$ cat src/rtl/crg_pkg.sv
// rtl/crg_pkg.sv - shared state encoding and counter sizing for the CRG reset sequencer
package crg_pkg;

    typedef enum logic [1:0] {
        IDLE,
        QUALIFY,
        RELEASE,
        LOCKED
    } seq_state_e;

    // Counter width for a range of n values, never narrower than one bit.
    function automatic int safe_width(input int n);
        return (n <= 1) ? 1 : $clog2(n);
    endfunction

endpackage

$ cat src/rtl/edge_activity_watchdog.sv
// rtl/edge_activity_watchdog.sv - counts edge-free cycles and flags loss of edge activity
module edge_activity_watchdog
    import crg_pkg::*;
#(
    parameter int TIMEOUT = 64
) (
    input  logic clk_ref,
    input  logic arst_ni,
    input  logic edge_in_ni,
    input  logic enable_i,
    input  logic clear_i,
    output logic timeout_o
);

    localparam int GW = safe_width(TIMEOUT);
    localparam logic [GW-1:0] GAP_LAST = GW'(TIMEOUT - 1);

    logic [GW-1:0] gap_cnt;

    // Fires on the TIMEOUT-th consecutive cycle without an edge.
    assign timeout_o = enable_i && edge_in_ni && (gap_cnt == GAP_LAST);

    always_ff @(posedge clk_ref or negedge arst_ni) begin
        if (!arst_ni) begin
            gap_cnt <= '0;
        end else if (clear_i || !enable_i || !edge_in_ni || (gap_cnt == GAP_LAST)) begin
            gap_cnt <= '0;
        end else begin
            gap_cnt <= gap_cnt + 1'b1;
        end
    end

endmodule

$ cat src/rtl/edge_rst_sequencer.sv
// rtl/edge_rst_sequencer.sv - qualifies edge activity, then releases staged active-low resets
module edge_rst_sequencer
    import crg_pkg::*;
#(
    parameter int NUM_STAGES  = 4,
    parameter int EDGE_COUNT  = 3,
    parameter int STAGE_DELAY = 16,
    parameter int TIMEOUT     = 64
) (
    input  logic                  clk_ref,
    input  logic                  arst_ni,
    input  logic                  edge_in_ni,
    input  logic                  restart_i,
    output logic [NUM_STAGES-1:0] rst_no,
    output logic                  locked_o,
    output logic                  busy_o
);

    localparam int EW = safe_width(EDGE_COUNT + 1);
    localparam int DW = safe_width(STAGE_DELAY);
    localparam int SW = safe_width(NUM_STAGES + 1);
    localparam logic [EW-1:0] EDGE_LAST  = EW'(EDGE_COUNT - 1);
    localparam logic [DW-1:0] DLY_LAST   = DW'(STAGE_DELAY - 1);
    localparam logic [SW-1:0] STAGE_LAST = SW'(NUM_STAGES - 1);
    localparam logic [NUM_STAGES-1:0] STAGE_ONE = NUM_STAGES'(1);

    seq_state_e    state;
    logic [EW-1:0] edge_cnt;
    logic [DW-1:0] dly_cnt;
    logic [SW-1:0] stage_idx;
    logic          edge_seen;
    logic          timeout;

    assign edge_seen = !edge_in_ni;

    edge_activity_watchdog #(
        .TIMEOUT(TIMEOUT)
    ) u_watchdog (
        .clk_ref   (clk_ref),
        .arst_ni   (arst_ni),
        .edge_in_ni(edge_in_ni),
        .enable_i  (state != IDLE),
        .clear_i   (restart_i),
        .timeout_o (timeout)
    );

    always_ff @(posedge clk_ref or negedge arst_ni) begin
        if (!arst_ni) begin
            state     <= IDLE;
            edge_cnt  <= '0;
            dly_cnt   <= '0;
            stage_idx <= '0;
            rst_no    <= '0;
            locked_o  <= 1'b0;
            busy_o    <= 1'b0;
        end else if (restart_i) begin
            // Restart outranks edges, timeouts and pending releases.
            state     <= IDLE;
            edge_cnt  <= '0;
            dly_cnt   <= '0;
            stage_idx <= '0;
            rst_no    <= '0;
            locked_o  <= 1'b0;
            busy_o    <= 1'b0;
        end else begin
            case (state)
                IDLE: begin
                    if (edge_seen) begin
                        busy_o    <= 1'b1;
                        dly_cnt   <= '0;
                        stage_idx <= '0;
                        if (EDGE_COUNT == 1) begin
                            state    <= RELEASE;
                            edge_cnt <= '0;
                        end else begin
                            state    <= QUALIFY;
                            edge_cnt <= EW'(1);
                        end
                    end
                end
                QUALIFY: begin
                    if (timeout) begin
                        state    <= IDLE;
                        edge_cnt <= '0;
                        busy_o   <= 1'b0;
                    end else if (edge_seen) begin
                        if (edge_cnt == EDGE_LAST) begin
                            state     <= RELEASE;
                            edge_cnt  <= '0;
                            dly_cnt   <= '0;
                            stage_idx <= '0;
                        end else begin
                            edge_cnt <= edge_cnt + 1'b1;
                        end
                    end
                end
                RELEASE: begin
                    if (timeout) begin
                        state     <= IDLE;
                        dly_cnt   <= '0;
                        stage_idx <= '0;
                        rst_no    <= '0;
                        busy_o    <= 1'b0;
                    end else if (dly_cnt == DLY_LAST) begin
                        rst_no    <= rst_no | (STAGE_ONE << stage_idx);
                        dly_cnt   <= '0;
                        stage_idx <= stage_idx + 1'b1;
                        if (stage_idx == STAGE_LAST) begin
                            state    <= LOCKED;
                            locked_o <= 1'b1;
                            busy_o   <= 1'b0;
                        end
                    end else begin
                        dly_cnt <= dly_cnt + 1'b1;
                    end
                end
                LOCKED: begin
                    if (timeout) begin
                        state     <= IDLE;
                        stage_idx <= '0;
                        rst_no    <= '0;
                        locked_o  <= 1'b0;
                    end
                end
                default: state <= IDLE;
            endcase
        end
    end

endmodule

$ cat config.mk
export PLATFORM = ihp-sg13g2
export DESIGN_NAME = edge_rst_sequencer
export DESIGN_NICKNAME = d
export VERILOG_FILES = /design/src/rtl/crg_pkg.sv /design/src/rtl/edge_activity_watchdog.sv /design/src/rtl/edge_rst_sequencer.sv
export SDC_FILE = /design/constraint.sdc
export NUM_CORES = 1
export LEC_CHECK = 0
export BUFFER_PORTS_ARGS = -buffer_cell sg13g2_buf_4
export CAP_MARGIN = 25
export CORE_AREA = 24 24 91 94
export DETAILED_ROUTE_END_ITERATION = 10
export DIE_AREA = 0 0 115 118
export MAX_ROUTING_LAYER = Metal4
export PLACE_DENSITY = 0.78
export SETUP_SLACK_MARGIN = 0.02
export SLEW_MARGIN = 15
export SYNTH_ARGS = -nofsm -noshare
export SYNTH_HDL_FRONTEND = slang
export SYNTH_SLANG_ARGS = --single-unit
$ cat constraint.sdc
create_clock -name clk_ref -period 1.78 [get_ports clk_ref]
set_input_delay 0.089 -clock clk_ref [delete_from_list [all_inputs] [get_ports clk_ref]]
set_output_delay 0.089 -clock clk_ref [all_outputs]
set_load 0.005 [all_outputs]
* After elaboration in Yosys (flattened, before gate mapping)
Cells that the tools add are included.
** Storage, ports and cells
- Word-level logic and storage cells :: 103
- Output and inout bits :: 6
- Bits in registers :: 23
- Input port bits :: 4
** Cells by class
- Shift operators :: 1
- Reduce and logical (&&, ||, !) cells :: 19
- $add $sub $neg :: 4
- Bitwise gates (word level) :: 1
- Equality and inequality tests :: 20
- Mux-type cells :: 50
** Operators by type and width (count)
- $mux W4 :: 11
- $ne A3 B3 Y1 const B :: 9
- $mux W2 :: 13
- $mux W3 :: 8
- $ne A4 B4 Y1 const B :: 4
- $reduce_and A5 Y1 :: 3
- $pmux W3 S4 :: 1
- $pmux W4 S3 :: 1
- $reduce_and A6 Y1 :: 2
- $mux W1 :: 10
- $pmux W2 S4 :: 1
- $pmux W4 S2 :: 1
- $add A6 B1 Y6 const B :: 1
- $eq A2 B2 Y1 const B :: 3
- $eq A6 B6 Y1 const B :: 1
- $mux W6 :: 1
- $reduce_and A3 Y1 :: 2
- $reduce_bool A3 Y1 :: 2
- $add A4 B1 Y4 const B :: 1
- $eq A4 B4 Y1 const B :: 1
- $or A4 B4 Y4 :: 1
- $pmux W2 S2 :: 1
- $reduce_bool A4 Y1 :: 1
- $shl A1 B3 Y4 const A :: 1
- 11 further kinds :: 15

* Longest topological paths before layout
Gate-level depths: netlist of the first run.
- Depth after elaboration :: 6
- Mapped depth :: 7
- Depth with buffers taken out :: 5

* By module
From an unflattened synthesis of the first run, not the netlist that was laid out.
** Unflattened totals
- Cell total of the unflattened synthesis :: 134
- Area, all modules :: 2219.0 um^2
** By module, submodules not included
- edge_rst_sequencer :: seq. area each 832.8 um^2, area an instance 1700.1 um^2, times used 1, cells an instance 107
- edge_activity_watchdog :: seq. area each 293.9 um^2, area an instance 518.9 um^2, times used 1, cells an instance 27

* Worst setup path after synthesis of the first run
Ideal clock, no wire load.
- Path type :: register to register
- From :: reg u_watchdog.gap_cnt[0]
- To :: reg stage_idx[0]
- Clock period less this slack :: 0.991 ns
- Setup slack :: 0.789 ns
- Buffers on the path :: 0
- Cell stages (with the launch flop) :: 5
- Data required time :: 1.657 ns
- Arrival :: 0.868 ns
- Setup time :: 0.123 ns
- Path through :: dfrbpq_1 -> nand4_1 -> nor3_1 -> nor4_1 -> mux2_2
** Between the ends
- Word-level cells in the longest chain between the ends :: 5
- Elaborated cells between the ends (all ways) :: 9
- Those cells by class :: 4 x eq/ne; 3 x mux; 2 x reduce/logical
** RTL lines
- start, declared :: RTL line edge_activity_watchdog.sv:18 : logic [GW-1:0] gap_cnt;
- start signal, assigned :: RTL line edge_activity_watchdog.sv:29 : gap_cnt <= gap_cnt + 1'b1;
- $eq A6 B6 Y1 (*) :: RTL line edge_activity_watchdog.sv:21 : assign timeout_o = enable_i && edge_in_ni && (gap_cnt == GAP_LAST);
- $logic_and A1 B1 Y1 (*) :: RTL line edge_activity_watchdog.sv:21
- $mux W3 :: RTL line edge_rst_sequencer.sv:98 : if (timeout) begin
- $pmux W3 S4 :: RTL line edge_rst_sequencer.sv:66 : case (state)
- $mux W3 :: RTL line edge_rst_sequencer.sv:56 : end else if (restart_i) begin
- end signal, assigned :: RTL line edge_rst_sequencer.sv:107 : stage_idx <= stage_idx + 1'b1;
- end, declared :: RTL line edge_rst_sequencer.sv:30 : logic [SW-1:0] stage_idx;
Mark *: on every way between the ends. The rest lies on a longest branch, timed or not.
A chain may end at the register's enable or synchronous reset.

* Worst setup path after layout of the first run
- From :: reg state[1]
- To :: reg rst_no[1]
** Between the ends
- Word-level cells in the longest chain between the ends :: 6
- Elaborated cells between the ends (all ways) :: 12
- Those cells by class :: 4 x eq/ne; 3 x mux; 5 x reduce/logical
** RTL lines
- start, declared :: RTL line edge_rst_sequencer.sv:27 : seq_state_e state;
- start signal, assigned :: RTL line edge_rst_sequencer.sv:49 : state <= IDLE;
- start signal, assigned :: RTL line edge_rst_sequencer.sv:58 : state <= IDLE;
- start signal, assigned :: RTL line edge_rst_sequencer.sv:73 : state <= RELEASE;
- $reduce_bool A2 Y1 :: RTL line edge_rst_sequencer.sv:42 : .enable_i (state != IDLE),
- $logic_and A1 B1 Y1 (2 in a row) :: RTL line edge_activity_watchdog.sv:21
- $mux W4 :: RTL line edge_rst_sequencer.sv:98
- $pmux W4 S2 :: RTL line edge_rst_sequencer.sv:66
- $mux W4 :: RTL line edge_rst_sequencer.sv:56
- end signal, assigned :: RTL line edge_rst_sequencer.sv:105 : rst_no <= rst_no | (STAGE_ONE << stage_idx);
- end, declared :: RTL line edge_rst_sequencer.sv:14 : output logic [NUM_STAGES-1:0] rst_no,
Parallel ways exist; a longest one is shown, timed or not.

==> summary.txt, run 1 <==
Drt
  • WL per Instance: 21.99 um
  • Pre-antenna DRT Iters: 4
  • Wirelength, routed: 3.365 mm
  • Vias per Instance: 6.471
  • # DRC: 0
  • Post-detailed-route count of antenna-violating nets: 0
  • Total vias in the final route: 990
  • DR iter-0 viols: 136

Global routing
  • GR Util Metal2: 9.411%
  • First-pass GRT wire length: 5.601 mm
  • GRT Util Overall: 5.210%
  • Largest net degree at the start of global routing: 9
  • GR Overflow Total: 0
  • Vias in the first global route: 1,003
  • Top Usage Layer GRT: Metal2
  • GR Layer Usage Metal4: 0.2053%
  • Initial antenna violation count: 0
  • Metal3 GRT Util: 5.856%

Synth
  • Count of different cell masters after synthesis: 27
  • Post-Syn Area per Cell: 15.98 um2
  • Post-synth top area share: 52.23%
  • Yosys top cell by area: dfrbpq_1
  • Area contributors post-synth: dfrbpq_1 52%, nand2_1 5.7%, a21oi_1 5.0%
  • Syn Nets: 139
  • Synth Instances: 135
  • Ys Warns: 1
  • Synth Register Bits: 23
  • Fraction of the yosys area taken by sequential cells: 52.23%
  • Cell area after synthesis: 2157 um2

Power and ir drop
  • Part of the power in the clock network: 17.7%
  • Leakage power total: 130.9 nW
  • Gate power share: 5.0%
  • Worst vdd ir: 2251 uV
  • Flop pwr share: 77.4%
  • Sw Pwr: 0.0001365 W
  • Internal: 0.0007767 W
  • PwrDens: 389.9 nW/um2
  • Switching part of the total: 14.95%

Timing
  • Clock period minus final worst setup slack: 1.240 ns
  • Max-fanout violation count: 0
  • Fmax: 806.6 MHz
  • Final Hold Vio Count: 0
  • Slew @ Worst Pin: 0.3077 ns
  • Pins over their slew limit: 0
  • RSZ-0062 raised after global routing: no
  • Clk_skew: 0.006913 ns
  • Total negative slack: 0 ns
  • Crit share post-route: 69.65%
  • Slew headroom: 87.73%
  • Setup-failing EPs final: 0

Die
  • Chip height: 118 um
  • Rows: 17
  • Initial core utilization: 50.32%
  • Tap cells: 0
  • Die width: 115 um
  • Core ar.: 4287 um2
  • I/O pin count: 10
  • DIE AREA: 13,570 um2

Worst setup path
  • Worst path slowest cell: dfrbpq_1
  • CP most frequent cell: buf_1
  • CP required: 1.85 ns
  • Max FO, Critical Path: 7
  • CP startpoint kind: flop
  • Critical Path Sink Type: flop
  • Crit path DAT: 1.31 ns
  • Worst path max stage delay: 0.21 ns
  • Setup CP Type: reg2reg
  • Crit path cell chain: buf_1 -> nand2b_1 -> nor3_2 -> buf_1 -> nand3b_1 -> o21ai_1

Cells and area
  • Synth-to-layout area growth: 8.579%
  • Finished Cell Area: 2342 um2
  • Fraction of layout cells with a size suffix above 1: 11.11%
  • ANT cells: 0
  • Nets: 158
  • Final core occ: 54.63%

Clock network
  • Clock Tree Buf Depth: 2
  • CTS tree: done
  • CTS root buffer: buf_2
  • Num CTS Buffers: 5
  • Setup bufs post-CTS: 0
  • CTS Hold Bufs: 0
  • Worst-path clk slew: 0.07 ns
  • Post-CTS sizing: 0
  • CTS H-Tree Depth: 2
  • Total clock sinks: 23
  • Later-pin clock latency in the skew report: 0.20 ns

Placement
  • Placed Area: 2292 um2
  • DP Wirelength: 2.564 mm
  • Routability cong.: 0.5495
  • Port-buffer cells: 9

Run status
  • Outcome: completed

Hold path
  • Worst hold path type: in2reg

Run
  • MaxCap Viol Count: 0
## worst paths after layout
path                                       start                         endpoint  slack [ns]  cells after the start
max                         state[1]$_DFFE_PN0P_            rst_no[1]$_DFFE_PN0P_        0.54                      6
min                                    restart_i             locked_o$_DFFE_PN0P_        0.05                      2
max reg2reg                 state[1]$_DFFE_PN0P_            rst_no[1]$_DFFE_PN0P_        0.54                      6
min reg2reg                rst_no[3]$_DFFE_PN0P_            rst_no[3]$_DFFE_PN0P_        0.29                      2
max in group asynchronous                arst_ni  u_watchdog.gap_cnt[2]$_DFF_PN0_        1.27                      3
min in group asynchronous                arst_ni           dly_cnt[3]$_DFFE_PN0P_        0.08                      1
## cell usage in the layout (no fill, tap or decap), types with 2 or more instances in the layout
master,Yosys,routed
nor2_1,14,14
dfrbpq_1,23,23
buf_2,1,5
buf_4,0,9
a21oi_1,12,12
xor2_1,2,2
a22oi_1,2,2
nor4_1,3,3
inv_1,12,13
buf_1,2,7
nor2b_1,2,2
nand4_1,5,5
nand3_1,8,8
a21o_1,3,3
o21ai_1,11,11
xnor2_1,4,4
nand2b_1,2,2
nand3b_1,2,2
nor3_1,2,2
nand2_1,17,17
## flip-flops by register name (all words and copies together), names as in the netlist
name,count
dly_cnt,4
u_watchdog.gap_cnt,6
state,2
stage_idx,3
busy_o,1
rst_no,4
locked_o,1
edge_cnt,2
## stage by stage
step	cells	hold slack, ns	power [W]	setup WS, ns
3_5_place_dp	147	0.2552	0.0007643	0.6065
3_3_place_gp	147	0.2523	0.0007626	0.6388
4_1_cts	153	0.04043	0.0009182	0.5622
5_1_grt	153	0.02508	0.0009417	0.4545
2_1_floorplan	135	0.1860	0.0007434	0.7891
6_report	153	0.04608	0.0009133	0.5402
## Yosys cell counts
| master | number |
|---|---|
| nor4_1 | 3 |
| nor3_1 | 2 |
| dfrbpq_1 | 23 |
| nor2_2 | 1 |
| nand2_1 | 17 |
| xnor2_1 | 4 |
| mux2_2 | 1 |
| nand3_1 | 8 |
| xor2_1 | 2 |
| nor3_2 | 1 |
| o21ai_1 | 11 |
| and2_1 | 1 |
| buf_1 | 2 |
| nand3b_1 | 2 |
| a221oi_1 | 1 |
| a22oi_1 | 2 |
| a21oi_1 | 12 |
| or2_1 | 1 |
| a21o_1 | 3 |
| nand2b_1 | 2 |
| mux2_1 | 1 |
| nor2_1 | 14 |
| nor2b_1 | 2 |
| buf_2 | 1 |
| buf_8 | 1 |
| inv_1 | 12 |
| nand4_1 | 5 |
## cell type report
cell class | count | area, um2
timing repair buffer | 16 | 181.4
clock buffer | 5 | 45.36
inverter | 12 | 65.32
sequential | 23 | 1127
multi-input combinational | 96 | 918.1
fill | 242 | 1945
clock inverter | 1 | 5.443
## power groups by stage
stage / Combinational [W] / Sequential, W / Clock [W]
finish: 0.0000453 / 0.000707 / 0.000161
global route: 0.0000507 / 0.000705 / 0.000186
CTS: 0.0000452 / 0.000706 / 0.000167
detailed placement: 0.0000448 / 0.000720 / 0
global placement: 0.0000433 / 0.000719 / 0
floorplan: 0.0000253 / 0.000718 / 0
## routing by layer
layer	up-vias	part of all wire [%]	routed length, um
Metal5	-	0	0
Metal1	513	-	-
Metal4	0	4.7	157
Metal3	25	45	1523
Metal2	452	50	1684
## kinds of logic (layout without fill, tap and decap cells)
family,after synthesis,in the layout,synth area share (%)
DFF,23,23,52.23
xor gates and xnor gates,6,6,4.037
buffers and inverters,16,34,5.215
AOI/OAI and AO/OA,29,29,13.12
and+or+nand+nor,59,59,23.63
muxes,2,2,1.766
## worst max-delay path, delay by kind of cell (launching register included)
| family | cells | cell delay, ns |
|---|---|---|
| AO/OA/AOI/OAI | 1 | 0.12 |
| flip-flops | 1 | 0.21 |
| AND/OR/NAND/NOR | 3 | 0.46 |
| buffers and inverters | 2 | 0.32 |
(Power assumes the default switching activity.)
==> run 2, diff against run 1 <==
- clock period: 1.78 -> 1.25 ns (I/O delays scaled with it)
==> run 2 against run 1 <==
  * Hold slack better by 0.023 ns
  * Clock power increased by 39%
  * Combinational power increased by 42%
  * Sequential share of layout area down 0.77 points
  * Via count fell by 1.4%
  * Sequential power up 43%
  * Global-route usage shrank 0.20 points
==> summary.txt, run 2 (same netlist as run 1, synthesis figures left out) <==
Global routing
  • GR Util Metal2: 9.069%
  • Metal3 GRT Util: 5.774%
  • Largest net degree at the start of global routing: 9
  • Top Usage Layer GRT: Metal2
  • Vias in the first global route: 991
  • GRT Util Overall: 5.010%
  • First-pass GRT wire length: 5.450 mm
  • Initial antenna violation count: 0
  • GR Layer Usage Metal4: 0%
  • GR Overflow Total: 0

Power and ir drop
  • PwrDens: 544.1 nW/um2
  • Tot Pwr: 0.001295 W
  • Leakage power total: 129.6 nW
  • Worst vdd ir: 4713 uV

Worst setup path
  • Cells on worst reg2reg path: 6
  • Worst path max stage delay: 0.24 ns
  • Critical Path Sink Type: flop
  • Crit-path leading delay family: simple AND/OR/NAND/NOR gates
  • Worst path slowest cell: dfrbpq_1
  • Max FO, Critical Path: 6
  • Worst path bufs/invs: 1
  • RR Endpoint: dly_cnt[1]$_DFFE_PN0P_
  • CP required: 1.34 ns
  • Crit path cell chain: nand4_1 -> nor2_2 -> nor3_2 -> buf_1 -> a21oi_1 -> o21ai_1
  • Flop-to-flop setup slack: 0.18 ns
  • Crit path DAT: 1.16 ns
  • CP startpoint kind: flop
  • Worst r2r src: u_watchdog.gap_cnt[0]$_DFF_PN0_
  • Setup CP Type: reg2reg

Clock network
  • Worst-path clk slew: 0.06 ns
  • Total clock sinks: 23
  • Num CTS Buffers: 5
  • Later-pin clock latency in the skew report: 0.20 ns
  • CTS Hold Bufs: 0
  • Setup bufs post-CTS: 0
  • Post-CTS sizing: 0
  • CTS root buffer: buf_2
  • CTS tree: done
  • CTS H-Tree Depth: 2
  • Clock Tree Buf Depth: 2

Drt
  • WL per Instance: 20.64 um
  • DRT Metal2 WL: 1.672 mm
  • DR iter-0 viols: 71
  • Post-detailed-route count of antenna-violating nets: 0
  • Pre-antenna DRT Iters: 4
  • Wirelength, routed: 3.241 mm
  • Vias per Instance: 6.217
  • # DRC: 0
  • Metal3 wire length: 1.498 mm
  • Routed wl Metal4: 70 um
  • Total vias in the final route: 976

Cells and area
  • Largest register FFs: 6
  • Commonest non-fill, non-tap cell in the layout: dfrbpq_1
  • Finished Cell Area: 2380 um2
  • ANT cells: 0
  • Synth-to-layout area growth: 10.34%
  • Fraction of layout cells with a size suffix above 1: 10.83%
  • Top flop regs: u_watchdog.gap_cnt (6), dly_cnt (4), rst_no (4)
  • Final Non-Filler Cells: 157
  • Nets: 162
  • Most frequent cells in the layout: 23 x dfrbpq_1, 17 x nand2_1, 14 x nor2_1, 13 x inv_1, 12 x a21oi_1
  • Largest Register: u_watchdog.gap_cnt

Timing
  • Total negative slack: 0 ns
  • Final Hold Vio Count: 0
  • Clk_skew: 0.003303 ns
  • Setup-failing EPs final: 0
  • RSZ-0062 raised after global routing: no
  • Fmax: 930.4 MHz
  • Crit share post-route: 85.99%
  • Pins over their slew limit: 0
  • Max-fanout violation count: 0
  • Slew headroom: 88.77%
  • Slew @ Worst Pin: 0.2817 ns
  • Hold_ws: 0.06903 ns
  • Clock period minus final worst setup slack: 1.075 ns

Placement
  • Port-buffer cells: 9
  • Dpl cells: 150
  • DP Wirelength: 2.526 mm
  • Placed Area: 2313 um2
  • Routability cong.: 0.5471

Die
  • Initial core utilization: 50.32%
  • Core ar.: 4287 um2
  • Tap cells: 0
  • Die width: 115 um
  • Chip height: 118 um
  • I/O pin count: 10
  • DIE AREA: 13,570 um2
  • Rows: 17

Run status
  • Outcome: completed

Run
  • MaxCap Viol Count: 0

Hold path
  • Worst hold path type: in2async
run 2: cell count changes in the layout (fill, tap and decap cells not counted), sizes merged:
cell,delta
buf,+3
dlygate4sd3,+1
run 2: metal layers:
metal / vias to the layer above / part of all wire (%)
Metal3: 15 / 46
Metal2: 440 / 52
Metal1: 521 / -
Metal5: - / 0
Metal4: 0 / 2.2
run 2: cell type report:
type,count,area (um2)
sequential,23,1127
multi-input combinational,96,918.1
clock inverter,1,5.443
timing repair buffer,20,219.5
inverter,12,65.32
fill,232,1907
clock buffer,5,45.36
run 2: per-stage QoR:
| step | setup slack (ns) | utilization (%) |
|---|---|---|
| finish | 0.1752 | 55.52 |
| floorplan | 0.2591 | - |
| detailed placement | 0.2028 | 53.96 |
| CTS | 0.1710 | 55.14 |
| global route | 0.04506 | 55.52 |
| global placement | 0.2381 | 53.96 |
run 2: report_power, final:
part	switching [W]	internal [W]	total, W
Sequential	0.00000824	0.000999	0.00101
Clock	0.000141	0.0000821	0.000223
Combinational	0.0000372	0.0000273	0.0000645
Total	0.000186	0.00111	0.00130
run 2: worst register-to-register path, stage by stage (launching register included):
cell and delay [ns]:
dfrbpq_1 0.24, nand4_1 0.19, nor2_2 0.17, nor3_2 0.08, buf_1 0.12, a21oi_1 0.10
o21ai_1 0.07
run 2: how the worst max path moves through the flow:
stage / startpoint / endpoint / depth (start not counted)
4_1_cts: u_watchdog.gap_cnt[0]$_DFF_PN0_ / dly_cnt[1]$_DFFE_PN0P_ / 6
6_report: u_watchdog.gap_cnt[0]$_DFF_PN0_ / dly_cnt[1]$_DFFE_PN0P_ / 6
3_5_place_dp: u_watchdog.gap_cnt[0]$_DFF_PN0_ / dly_cnt[1]$_DFFE_PN0P_ / 6
2_1_floorplan: u_watchdog.gap_cnt[0]$_DFF_PN0_ / stage_idx[0]$_DFFE_PN0P_ / 4
3_3_place_gp: u_watchdog.gap_cnt[0]$_DFF_PN0_ / stage_idx[2]$_DFFE_PN0P_ / 5
5_1_grt: state[0]$_DFFE_PN0P_ / u_watchdog.gap_cnt[0]$_DFF_PN0_ / 5
==> run 3, diff against run 2 <==
--- a/config.mk
+++ b/config.mk
@@ -9,6 +9,5 @@
 export CAP_MARGIN = 25
-export CORE_AREA = 24 24 91 94
+export CORE_AREA = 24 24 92 95
 export DETAILED_ROUTE_END_ITERATION = 10
-export DIE_AREA = 0 0 115 118
-export MAX_ROUTING_LAYER = Metal4
+export DIE_AREA = 0 0 116 119
 export PLACE_DENSITY = 0.78
@@ -18,2 +17,3 @@
 export SYNTH_HDL_FRONTEND = slang
+export SYNTH_HIERARCHICAL = 1
 export SYNTH_SLANG_ARGS = --single-unit
==> constraint.sdc (replaced) <==
create_clock -name clk_ref -period 1.25 [get_ports clk_ref]
set_input_delay 0.25 -clock clk_ref [delete_from_list [all_inputs] [get_ports clk_ref]]
set_output_delay 0.25 -clock clk_ref [all_outputs]
set_load 0.005 [all_outputs]
==> run 3 against run 2 <==
  * Sequential share of layout area down 1.8 points
  * Synthesized area is 2.9% higher
  * Hold slack better by 0.18 ns
  * Flip-flop and latch count unchanged
  * Wire length increased by 0.80%
  * Clock power about the same
  * Clock skew up 0.0082 ns
  * Setup slack lost 0.11 ns
  * Register-to-register slack worse by 0.11 ns
  * Design area grew 4.2%
  * Non-clock buffer count grew 3
  * Critical path type unchanged
  * Largest power group unchanged
  * Highest routed layer unchanged
==> summary.txt, run 3 <==
Worst setup path
  • Crit path DAT: 1.26 ns
  • Critical Path Sink Type: flop
  • CP most frequent cell: and4_2
  • Setup CP Type: reg2reg
  • Crit path cell chain: and4_2 -> and4_2 -> buf_2 -> a21o_1 -> a21oi_1 -> mux2_1
  • Worst Setup SP: u_watchdog/gap_cnt[2]$_DFF_PN0_
  • Cells on worst reg2reg path: 6
  • Worst r2r src: u_watchdog/gap_cnt[2]$_DFF_PN0_
  • RR Endpoint: edge_cnt[1]$_DFFE_PN0P_
  • Flop-to-flop setup slack: 0.07 ns
  • CP startpoint kind: flop
  • Worst path max stage delay: 0.21 ns
  • CP required: 1.33 ns
  • Max FO, Critical Path: 5
  • Worst path slowest cell: dfrbpq_2

Timing
  • Clk_skew: 0.01152 ns
  • Clock period minus final worst setup slack: 1.184 ns
  • Pins over their slew limit: 0
  • Fmax: 844.5 MHz
  • RSZ-0062 raised after global routing: yes
  • Total negative slack: 0 ns
  • Crit share post-route: 94.73%
  • Slew headroom: 89.06%
  • Slew @ Worst Pin: 0.2743 ns
  • Setup-failing EPs final: 0
  • Max-fanout violation count: 0
  • Final Hold Vio Count: 0

Drt
  • WL per Instance: 20.29 um
  • Total vias in the final route: 981
  • DR iter-0 viols: 66
  • Pre-antenna DRT Iters: 4
  • Wirelength, routed: 3.267 mm
  • Vias per Instance: 6.093
  • Post-detailed-route count of antenna-violating nets: 0
  • # DRC: 0

Synth
  • Synth Flop Type: dfrbpq_1
  • Most instantiated cells after synthesis: 23 x dfrbpq_1, 20 x nor2_1, 12 x a21oi_1
  • Area contributors post-synth: dfrbpq_1 51%, nor2_1 6.5%, a21oi_1 4.9%
  • Synth Register Bits: 23
  • Fraction of the yosys area taken by sequential cells: 50.78%
  • Count of different cell masters after synthesis: 30
  • Cell area after synthesis: 2219 um2
  • Syn Nets: 138
  • Post-Syn Area per Cell: 16.56 um2
  • Yosys top cell by area: dfrbpq_1
  • Synth Instances: 134
  • Post-synth top area share: 50.78%
  • Most common cell in the netlist: dfrbpq_1
  • Ys Warns: 4

Clock network
  • CTS tree: done
  • CTS Hold Bufs: 0
  • CTS H-Tree Depth: 2
  • Later-pin clock latency in the skew report: 0.20 ns
  • Num CTS Buffers: 5
  • CTS root buffer: buf_2
  • Clock Tree Buf Depth: 2
  • Worst-path clk slew: 0.07 ns
  • Total clock sinks: 23

Global routing
  • Largest net degree at the start of global routing: 9
  • First-pass GRT wire length: 5.796 mm
  • GRT Util Overall: 3.638%
  • GR Overflow Total: 0
  • Vias in the first global route: 1,010
  • Initial antenna violation count: 0

Power and ir drop
  • Gate power share: 7.1%
  • Internal: 0.001134 W
  • Leakage power total: 142.7 nW
  • Sw Pwr: 0.0002032 W
  • Part of the power in the clock network: 16.6%
  • Worst vdd ir: 6080 uV
  • Switching part of the total: 15.19%
  • Flop pwr share: 76.3%
  • PwrDens: 539.3 nW/um2

Cells and area
  • Final core occ: 53.86%
  • Largest register FFs: 6
  • Top flop regs: u_watchdog/gap_cnt (6), dly_cnt (4), rst_no (4)
  • Largest Register: u_watchdog/gap_cnt
  • Nets: 166
  • Synth-to-layout area growth: 11.77%
  • Most frequent cells in the layout: 22 x dfrbpq_1, 20 x nor2_1, 12 x a21oi_1, 11 x buf_1
  • Commonest non-fill, non-tap cell in the layout: dfrbpq_1
  • ANT cells: 0
  • Fraction of layout cells with a size suffix above 1: 15.53%

Run
  • MaxCap Viol Count: 0

Placement
  • Routability cong.: 0.4531
  • DP Wirelength: 2.562 mm
  • Port-buffer cells: 9

Die
  • Rows: 18
  • Initial core utilization: 48.19%
  • Tap cells: 0
  • I/O pin count: 10
  • Chip height: 119 um
  • Die width: 116 um
  • Core ar.: 4605 um2
  • DIE AREA: 13,800 um2

Hold path
  • Worst hold path type: in2async

Run status
  • Outcome: completed
==> run 3: cell types whose count changed after synthesis, moves of 3 or more <==
cell,change
inv_1,-4
o21ai_1,-8
nor2_1,+6
nand2b_1,+6
nor2b_1,+3
nand4_1,-4
nand2_1,-8
a21o_1,+4
==> run 3: cells by family (layout without fill, tap and decap cells) <==
kind of cell | count (synthesis) | in the layout | synth area share (%)
flip-flops | 23 | 23 | 50.78
multiplexers | 4 | 4 | 3.352
AND/OR/NAND/NOR | 67 | 67 | 26.98
AO/OA/AOI/OAI | 25 | 25 | 11.94
XOR/XNOR | 5 | 5 | 3.271
buffers and inverters | 10 | 37 | 3.680
==> run 3: repair_timing <==
action | 4_1_cts | 5_1_grt
setup buffers | 0 | 2
pin swaps | 0 | 1
cloned | 0 | 0
resized for setup | 2 | 2
endpoints found under the setup margin | 3 | 7
==> run 3: metal layers <==
| metal | share of wire [%] | wire length, um | track usage, % | vias to the layer above |
|---|---|---|---|---|
| Metal2 | 57 | 1856 | 10.14 | 427 |
| Metal4 | 3.3 | 108 | 0 | 0 |
| Metal1 | - | - | - | 530 |
| Metal5 | 0 | 0 | 0 | - |
| Metal3 | 40 | 1302 | 5.111 | 24 |
==> run 3: worst max path at each step <==
stage	endpoint	cells past startpoint	slack, ns
floorplan	stage_idx[1]$_DFFE_PN0P_	7	0.07
global placement	dly_cnt[0]$_DFFE_PN0P_	5	0.08
detailed placement	edge_cnt[0]$_DFFE_PN0P_	6	0.03
CTS	stage_idx[1]$_DFFE_PN0P_	6	0.03
global route	edge_cnt[0]$_DFFE_PN0P_	6	0.01
finish	edge_cnt[1]$_DFFE_PN0P_	6	0.07
==> run 3: power by group through the flow <==
stage | combinational (W) | clock (W) | sequential [W]
global route | 0.000107 | 0.000254 | 0.00102
floorplan | 0.0000488 | 0 | 0.00104
detailed placement | 0.0000909 | 0 | 0.00104
finish | 0.0000947 | 0.000222 | 0.00102
CTS | 0.0000923 | 0.000230 | 0.00102
global placement | 0.0000900 | 0 | 0.00104
==> run 3: through the flow <==
stage | cell area [um2] | hold WS (ns) | power, W | cells | setup slack [ns]
final | 2480 | 0.2454 | 0.001338 | 161 | 0.06585
after global placement | 2399 | 0.2798 | 0.001128 | 153 | 0.07946
after global routing | 2480 | 0.2259 | 0.001381 | 161 | 0.01231
after CTS | 2459 | 0.2422 | 0.001343 | 159 | 0.02544
after floorplan | 2219 | 0.2693 | 0.001088 | 134 | 0.07076
after detailed placement | 2399 | 0.2839 | 0.001130 | 153 | 0.03344
==> run 3: final cells by class <==
type / instances / area [um2]
repair buffers: 23 / 237.7
multi-input cells: 101 / 1020
clock buffers: 5 / 45.36
inverters: 8 / 43.55
fillers: 262 / 2125
flip-flops and latches: 23 / 1129
clock inverters: 1 / 5.443
==> run 3: worst max-delay path, delay by kind of cell (launching register included) <==
family	cells	cell delay [ns]
buf+inv	1	0.11
mux	1	0.15
simple gates	2	0.39
flops	1	0.21
compound gates	2	0.21
